--- config.mk ---
export PLATFORM = ihp-sg13g2
export DESIGN_NAME = gcm_out_fifo
export DESIGN_NICKNAME = d
export VERILOG_FILES = /design/src/rtl/gcm_pkg.sv /design/src/rtl/gcm_fifo_mem.sv /design/src/rtl/gcm_out_fifo.sv
export SDC_FILE = /design/constraint.sdc
export NUM_CORES = 2
export LEC_CHECK = 0
export CORE_MARGIN = 22
export CORE_UTILIZATION = 62
export DETAILED_ROUTE_END_ITERATION = 12
export DONT_BUFFER_PORTS = 1
export GPL_ROUTABILITY_DRIVEN = 0
export HOLD_SLACK_MARGIN = 0.02
export PLACE_DENSITY = 0.82
export SYNTH_ARGS = -nofsm -noshare
export SYNTH_HDL_FRONTEND = slang
export SYNTH_SLANG_ARGS = --single-unit
--- constraint.sdc ---
create_clock -name clk -period 2.3 [get_ports clk]
set_clock_uncertainty 0.2 [all_clocks]
set_input_delay 0.345 -clock clk [delete_from_list [all_inputs] [get_ports clk]]
set_output_delay 0.345 -clock clk [all_outputs]
set_load 0.02 [all_outputs]
--- src/rtl/gcm_pkg.sv ---
// gcm_pkg: types and helpers shared by the AES-GCM datapath buffers
package gcm_pkg;
    localparam int BLOCK_W = 128;

    typedef struct packed {
        logic [BLOCK_W-1:0] data;
        logic               last;
    } gcm_blk_t;

    function automatic int clog2(input int n);
        int r = 0;
        while ((1 << r) < n) r++;
        return r;
    endfunction
endpackage

--- src/rtl/gcm_fifo_mem.sv ---
// gcm_fifo_mem: simple dual-port array, synchronous write, combinational read
module gcm_fifo_mem #(
    parameter int WIDTH   = 129,
    parameter int ENTRIES = 31,
    parameter int AW      = 5
) (
    input  logic             clk,
    input  logic             we,
    input  logic [AW-1:0]    waddr,
    input  logic [WIDTH-1:0] wdata,
    input  logic [AW-1:0]    raddr,
    output logic [WIDTH-1:0] rdata
);
    logic [WIDTH-1:0] mem [ENTRIES];

    always_ff @(posedge clk)
        if (we) mem[waddr] <= wdata;

    assign rdata = mem[raddr];
endmodule

--- src/rtl/gcm_out_fifo.sv ---
// gcm_out_fifo: output elastic buffer of the AES-GCM core; circular memory
// plus one output register, valid/ready towards the consumer.
module gcm_out_fifo
    import gcm_pkg::*;
#(
    parameter int DATA_WIDTH   = BLOCK_W,
    parameter int DEPTH        = 32,
    parameter int AFULL_MARGIN = 15
) (
    input  logic                  clk,
    input  logic                  rst,
    input  logic                  clear,
    input  logic                  in_valid,
    input  logic [DATA_WIDTH-1:0] in_data,
    input  logic                  in_last,
    output logic                  core_hold,
    output logic                  out_valid,
    output logic [DATA_WIDTH-1:0] out_data,
    output logic                  out_last,
    input  logic                  out_ready,
    output logic [clog2(DEPTH):0] level,
    output logic                  overflow
);
    localparam int AW = clog2(DEPTH - 1);
    localparam int LW = clog2(DEPTH) + 1;
    localparam logic [AW-1:0] LAST_IDX = AW'(DEPTH - 2);

    logic [AW:0]         wr_ptr, rd_ptr;
    logic [DATA_WIDTH:0] mem_rdata;
    logic mem_empty, mem_full, pop, push, load, wr_en, rd_adv;

    // memory holds DEPTH-1 entries, so the index wraps at DEPTH-2 and flips the wrap bit
    function automatic logic [AW:0] inc(input logic [AW:0] p);
        return (p[AW-1:0] == LAST_IDX) ? {~p[AW], {AW{1'b0}}} : p + 1'b1;
    endfunction

    assign mem_empty = wr_ptr == rd_ptr;
    assign mem_full  = (wr_ptr[AW-1:0] == rd_ptr[AW-1:0]) && (wr_ptr[AW] != rd_ptr[AW]);
    assign pop       = out_valid && out_ready;
    assign push      = in_valid && (!(mem_full && out_valid) || pop);
    assign load      = pop || !out_valid;
    assign wr_en     = push && !clear && !(load && mem_empty);
    assign rd_adv    = load && !mem_empty;
    assign core_hold = (LW'(DEPTH) - level) <= LW'(AFULL_MARGIN);

    gcm_fifo_mem #(
        .WIDTH  (DATA_WIDTH + 1),
        .ENTRIES(DEPTH - 1),
        .AW     (AW)
    ) u_mem (
        .clk  (clk),
        .we   (wr_en),
        .waddr(wr_ptr[AW-1:0]),
        .wdata({in_last, in_data}),
        .raddr(rd_ptr[AW-1:0]),
        .rdata(mem_rdata)
    );

    always_ff @(posedge clk or negedge rst) begin
        if (!rst) begin
            wr_ptr    <= '0;
            rd_ptr    <= '0;
            level     <= '0;
            out_valid <= 1'b0;
            out_last  <= 1'b0;
            out_data  <= '0;
            overflow  <= 1'b0;
        end else if (clear) begin
            wr_ptr    <= '0;
            rd_ptr    <= '0;
            level     <= '0;
            out_valid <= 1'b0;
            out_last  <= 1'b0;
            overflow  <= 1'b0;
        end else begin
            if (wr_en) wr_ptr <= inc(wr_ptr);
            if (rd_adv) rd_ptr <= inc(rd_ptr);
            // memory head has priority; an empty memory lets the incoming block bypass
            if (load) begin
                out_valid <= !mem_empty || push;
                if (!mem_empty) {out_last, out_data} <= mem_rdata;
                else if (push) {out_last, out_data} <= {in_last, in_data};
            end
            level <= level + LW'(push) - LW'(pop);
            if (in_valid && !push) overflow <= 1'b1;
        end
    end
endmodule

---- After elaboration in Yosys (flattened, before gate mapping) ----
Memory sizes are Yosys's and may differ from the RTL's.
Index checks and enable logic that the tools add are counted.
Widths: inputs -> output; s select.
storage, ports and cells
  register bits ........................... 149
  bits in writable memories ............... 3,999
  bits of input ports ..................... 134
  output and inout port bits .............. 138
  memories ................................ 1
memories
  name       words  bits a word  read ports  clocked after memory_dff  write ports  RTL line            RTL
  u_mem.mem  31     129          1           0                         1            gcm_fifo_mem.sv:14  logic [WIDTH-1:0] mem [ENTRIES];
cells by class
  $add $sub $neg .......................... 5
  magnitude comparators ................... 1
  eq/ne operators ......................... 7
  mux-type cells .......................... 19
  bitwise gates (word level) .............. 3
  reduce and logical (&&, ||, !) cells .... 24
operators with widths
  cell                 count
  $mux 128             2
  $mux 6               7
  $add 6x1->6 const B  2
  $eq 5x5->1 const B   2
  $mux 1               10
  $logic_and 1x1->1    9
  $reduce_bool 2->1    4
  $add 6x1->6          1
  $eq 6x6->1           1
  $le 6x4->1 const B   1
  $logic_not 1->1      6
  $sub 6x1->6          1
  $sub 6x6->6 const A  1
  $eq 5x5->1           1
  $logic_or 1x1->1     3
  $ne 3x2->1 const B   1
  $not 1->1            3
  $reduce_and 3->1     1
  $ne 2x1->1 const B   1
  $reduce_and 2->1     1
  $ne 1x1->1           1

---- Depth between registers and ports, before layout ----
  depth in word-level cells ............... 10
  mapped depth ............................ 13

---- By module ----
A second synthesis with hierarchy kept.
second synthesis, totals
  cell total of the unflattened synthesis .. 12,866
  area, all modules ....................... 360,199.7 µm²
by module, submodules not included
  module        times used  cells each  area an instance (µm²)  sequential area each (µm²)
  gcm_fifo_mem  1           12,122      347,121.0               195,906.2
  gcm_out_fifo  1           744         13,078.6                7,299.3

---- Least setup slack after synthesis ----
Ideal clock, no wire load.
  path type ............................... in2reg
  start ................................... input out_ready
  end ..................................... memory u_mem.mem[10][100]
  setup time .............................. 122 ps
  data arrival time ....................... 1,497 ps
  setup slack ............................. 481 ps
  stages .................................. 12
  buffers on the path ..................... 6
  path through ............................ nor2b_1 buf_2 xnor2_1 or3_1 buf_8 nand4_1 buf_4 nor2_2 buf_8 buf_16 buf_16 mux2_1
on the way
  cells in the longest elaborated chain, start to end .. 7
ends and longest elaborated chain
  element                                                      RTL line                                RTL
  start: declaration                                           gcm_out_fifo.sv:20                      input logic out_ready,
  $logic_and 1x1->1 *                                          gcm_out_fifo.sv:39                      assign pop = out_valid && out_ready;
  $logic_or 1x1->1, on equally long branches                   gcm_out_fifo.sv:40, gcm_out_fifo.sv:41
  $logic_and 1x1->1, on equally long branches                  gcm_out_fifo.sv:40, gcm_out_fifo.sv:42
  $logic_and 1x1->1 / $logic_not 1->1 (equally long branches)  gcm_out_fifo.sv:42                      assign wr_en = push && !clear && !(load && mem_empty);
  $logic_and 1x1->1 *                                          gcm_out_fifo.sv:42
  $mux 1 *                                                     gcm_fifo_mem.sv:17                      if (we) mem[waddr] <= wdata;
  $mux 1 (implied by the code) *                               gcm_fifo_mem.sv:17
  end: declaration                                             gcm_fifo_mem.sv:14
Every way passes the cells marked *; elsewhere a longest branch is shown, timed or not.

---- Final worst setup path ----
  start ................................... input out_ready
  end ..................................... memory u_mem.mem[7][88]
Same word-level chain as after synthesis.

==> results.ini <==
[critical_path]
critPathMaxFanout = 7
crit_type = input port to flop
endpoint_kind = flop
crit_arrival_ns = 2.67
critPathLaunchType = input port
required_ns = 2.52
rrSetupSlack_ns = -0.07

[drt]
vias = 124200
drtAntennaViolNets = 0
firstDrtPassIters = 7
viasPerCell = 6.493
drc_errors = 0
wl_mm = 794.2
wire_per_inst_um = 41.51
drtIter0Drc = 8222

[layout]
fin_nets = 19260
final_core_util_pct = 74.09
synthToLayoutAreaGrowth_pct = 18.98
final_area_mm2 = 0.4248
drive_gt1_share_pct = 9.467

[place]
portBuffers = 0
pre_cts_ws_ns = -1.013
placed_area_mm2 = 0.3839
dp_hpwl_mm = 544.8

[floorplan]
ios = 272
dieWidth_um = 802.8
num_tap_cells = 0
row_count = 200
fp.coreArea_mm2 = 0.5734
die_h_um = 802.8
start_util_pct = 62.27
die_area_mm2 = 0.6445

[clock_network]
path_clk_slew_ns = 0.02
cts_num_sinks = 4148
cts_root_buffer = buf_16
clock_latency_ns = 0.55
clk_path_buf_depth = 5
cts_tree = built
cts_buffers = 716
cts_max_level = 7

[timing]
worstMarginPinSlew_ns = 0.7426
setup_slack_ns = -0.1496
setup_violations = 858
hold_viol_final = 32
fmax_mhz = 408.2
slew_headroom_pct = 70.38
drv_fanout = 7
min_period_ns = 2.450
period_share_pct = 106.5
whs_ns = -0.2600
fin_setup_tns_ns = -39.52
final_max_slew_viol_count = 0

[yosys]
ys_types = 38
ys_top_cells_by_area = dfrbpq_1 (57%), mux2_1 (24%), mux4_1 (6.4%)
ys_warn_count = 1
syn_avg_cell_area_um2 = 26.87
synth_area_mm2 = 0.3570
synth_common_cells = mux2_1 (4784), dfrbpq_1 (4148), buf_1 (711)
yosysSeqAreaShare_pct = 56.92
synth-seq-cells = 4148
ys.flop_type = dfrbpq_1
synth_top_area_share_pct = 56.92
synth_cells = 13290
synth_top_area_cell = dfrbpq_1
yosysMostFrequentCell = mux2_1

[global_routing]
grt_pass1_wl_mm = 1092
grt_usage_pct = 14.81
grt-ovfl-total = 0
grt_pass1_vias = 125300
grt_max_degree = 35
antenna_found_initial = 16

[outcome]
violations = hold timing, fanout limit, setup timing
status = complete, but fails checks

[power_and_ir_drop]
p_leak_nw = 12880
peakVddDrop_uv = 12700
power.density_mw_per_mm2 = 472.2
power.total_mw = 200.6

[job]
maxCapViolations = 0

[min_path]
min_path_type = input port to flop

[layer usage]
layer | wire [um] | GRT usage, % | part of all wire (%) | vias to the layer above
Metal5 | 1615 | 0.05693 | 0.20 | -
Metal4 | 36400 | 0.6518 | 4.6 | 92
Metal3 | 362600 | 24.82 | 46 | 4135
Metal2 | 393600 | 34.60 | 50 | 59830
Metal1 | - | - | - | 60180
[state kept, by name, summed over array words and instances, names as in the netlist]
signal / cells
out_last: 1
out_data: 128
u_mem.mem: 3999
rd_ptr: 6
out_valid: 1
wr_ptr: 6
overflow: 1
level: 6
[final cells by class]
| type | instances | area [um2] |
|---|---|---|
| Antenna cell | 4 | 21.77 |
| Timing Repair Buffer | 2659 | 29290 |
| Sequential cell | 4148 | 203200 |
| Inverter | 169 | 921.7 |
| Multi-Input combinational cell | 7431 | 129500 |
| Clock buffer | 723 | 32800 |
| Tie cell | 3999 | 29020 |
| Fill cell | 20530 | 148600 |
| Clock inverter | 1 | 10.89 |
[kinds of logic (layout without fill, tap and decap cells)]
kind of cell / count (synthesis) / in the layout / share of synthesized area (%)
AOI/OAI and AO/OA: 972 / 972 / 2.869
xor gates and xnor gates: 13 / 13 / 0.05286
buffers and inverters: 1708 / 3552 / 6.820
DFF: 4148 / 4148 / 56.92
muxes: 5381 / 5381 / 30.69
other: 1 / 4003 / 0.002033
and+or+nand+nor: 1065 / 1065 / 2.647
[cells in the final DEF, fill, tap and decap left out, types with 153 or more instances in the layout]
master | netlist | routed
buf_2 | 311 | 463
tiehi | 1 | 3999
buf_8 | 212 | 328
nand3_1 | 209 | 209
mux4_1 | 597 | 597
a21oi_1 | 291 | 291
dfrbpq_1 | 4148 | 4144
buf_4 | 110 | 243
a22oi_1 | 451 | 451
mux2_1 | 4784 | 4784
buf_16 | 195 | 740
nand4_1 | 167 | 167
dlygate4sd3_1 | 0 | 153
buf_1 | 711 | 1455
nand2_1 | 354 | 352
inv_1 | 168 | 168
[worst max-delay path: stages]
cell and delay (ns):
dlygate4sd3_1 0.49, nor2b_1 0.18, xnor2_1 0.22, or3_2 0.21
buf_1 0.11, nand4_1 0.15, buf_4 0.16, nor2_2 0.14
buf_8 0.15, buf_8 0.11, buf_2 0.20, mux2_1 0.21
[power by group]
part	switching, mW	total (mW)	internal (mW)
Clock	22.8	68.5	45.7
Combinational	11.7	24.9	13.2
Sequential	2.97	107	104
Total	37.5	201	163
[per-stage QoR]
stage | hold slack [ns] | std cells
detailed placement | 0.1071 | 17570
global placement | 0.1058 | 17560
global route | -0.4080 | 19130
CTS | -0.4709 | 18440
finish | -0.2600 | 19130
floorplan | 0.09666 | 17290
[path summary, 6_finish.rpt]
kind                       cells past startpoint                end              from
hold / removal                                 1  u_mem.mem[12][63]       in_data[63]
max in group asynchronous                     10       out_data[69]               rst
setup reg to reg                              11   u_mem.mem[7][88]         rd_ptr[5]
setup / recovery                              12   u_mem.mem[7][88]         out_ready
min in group asynchronous                      4          wr_ptr[4]               rst
hold reg to reg                                1   u_mem.mem[2][19]  u_mem.mem[2][19]
[timing repair]
action                      CTS  global route
pin swaps                     5            21
cloned                        0             0
setup endpoints to repair   353          2083
resized for setup            26           108
setup buffers                 6            14
hold endpoints to repair   4184            99
hold buffers                148             5
No activity file was read; power rests on OpenSTA's default activity.
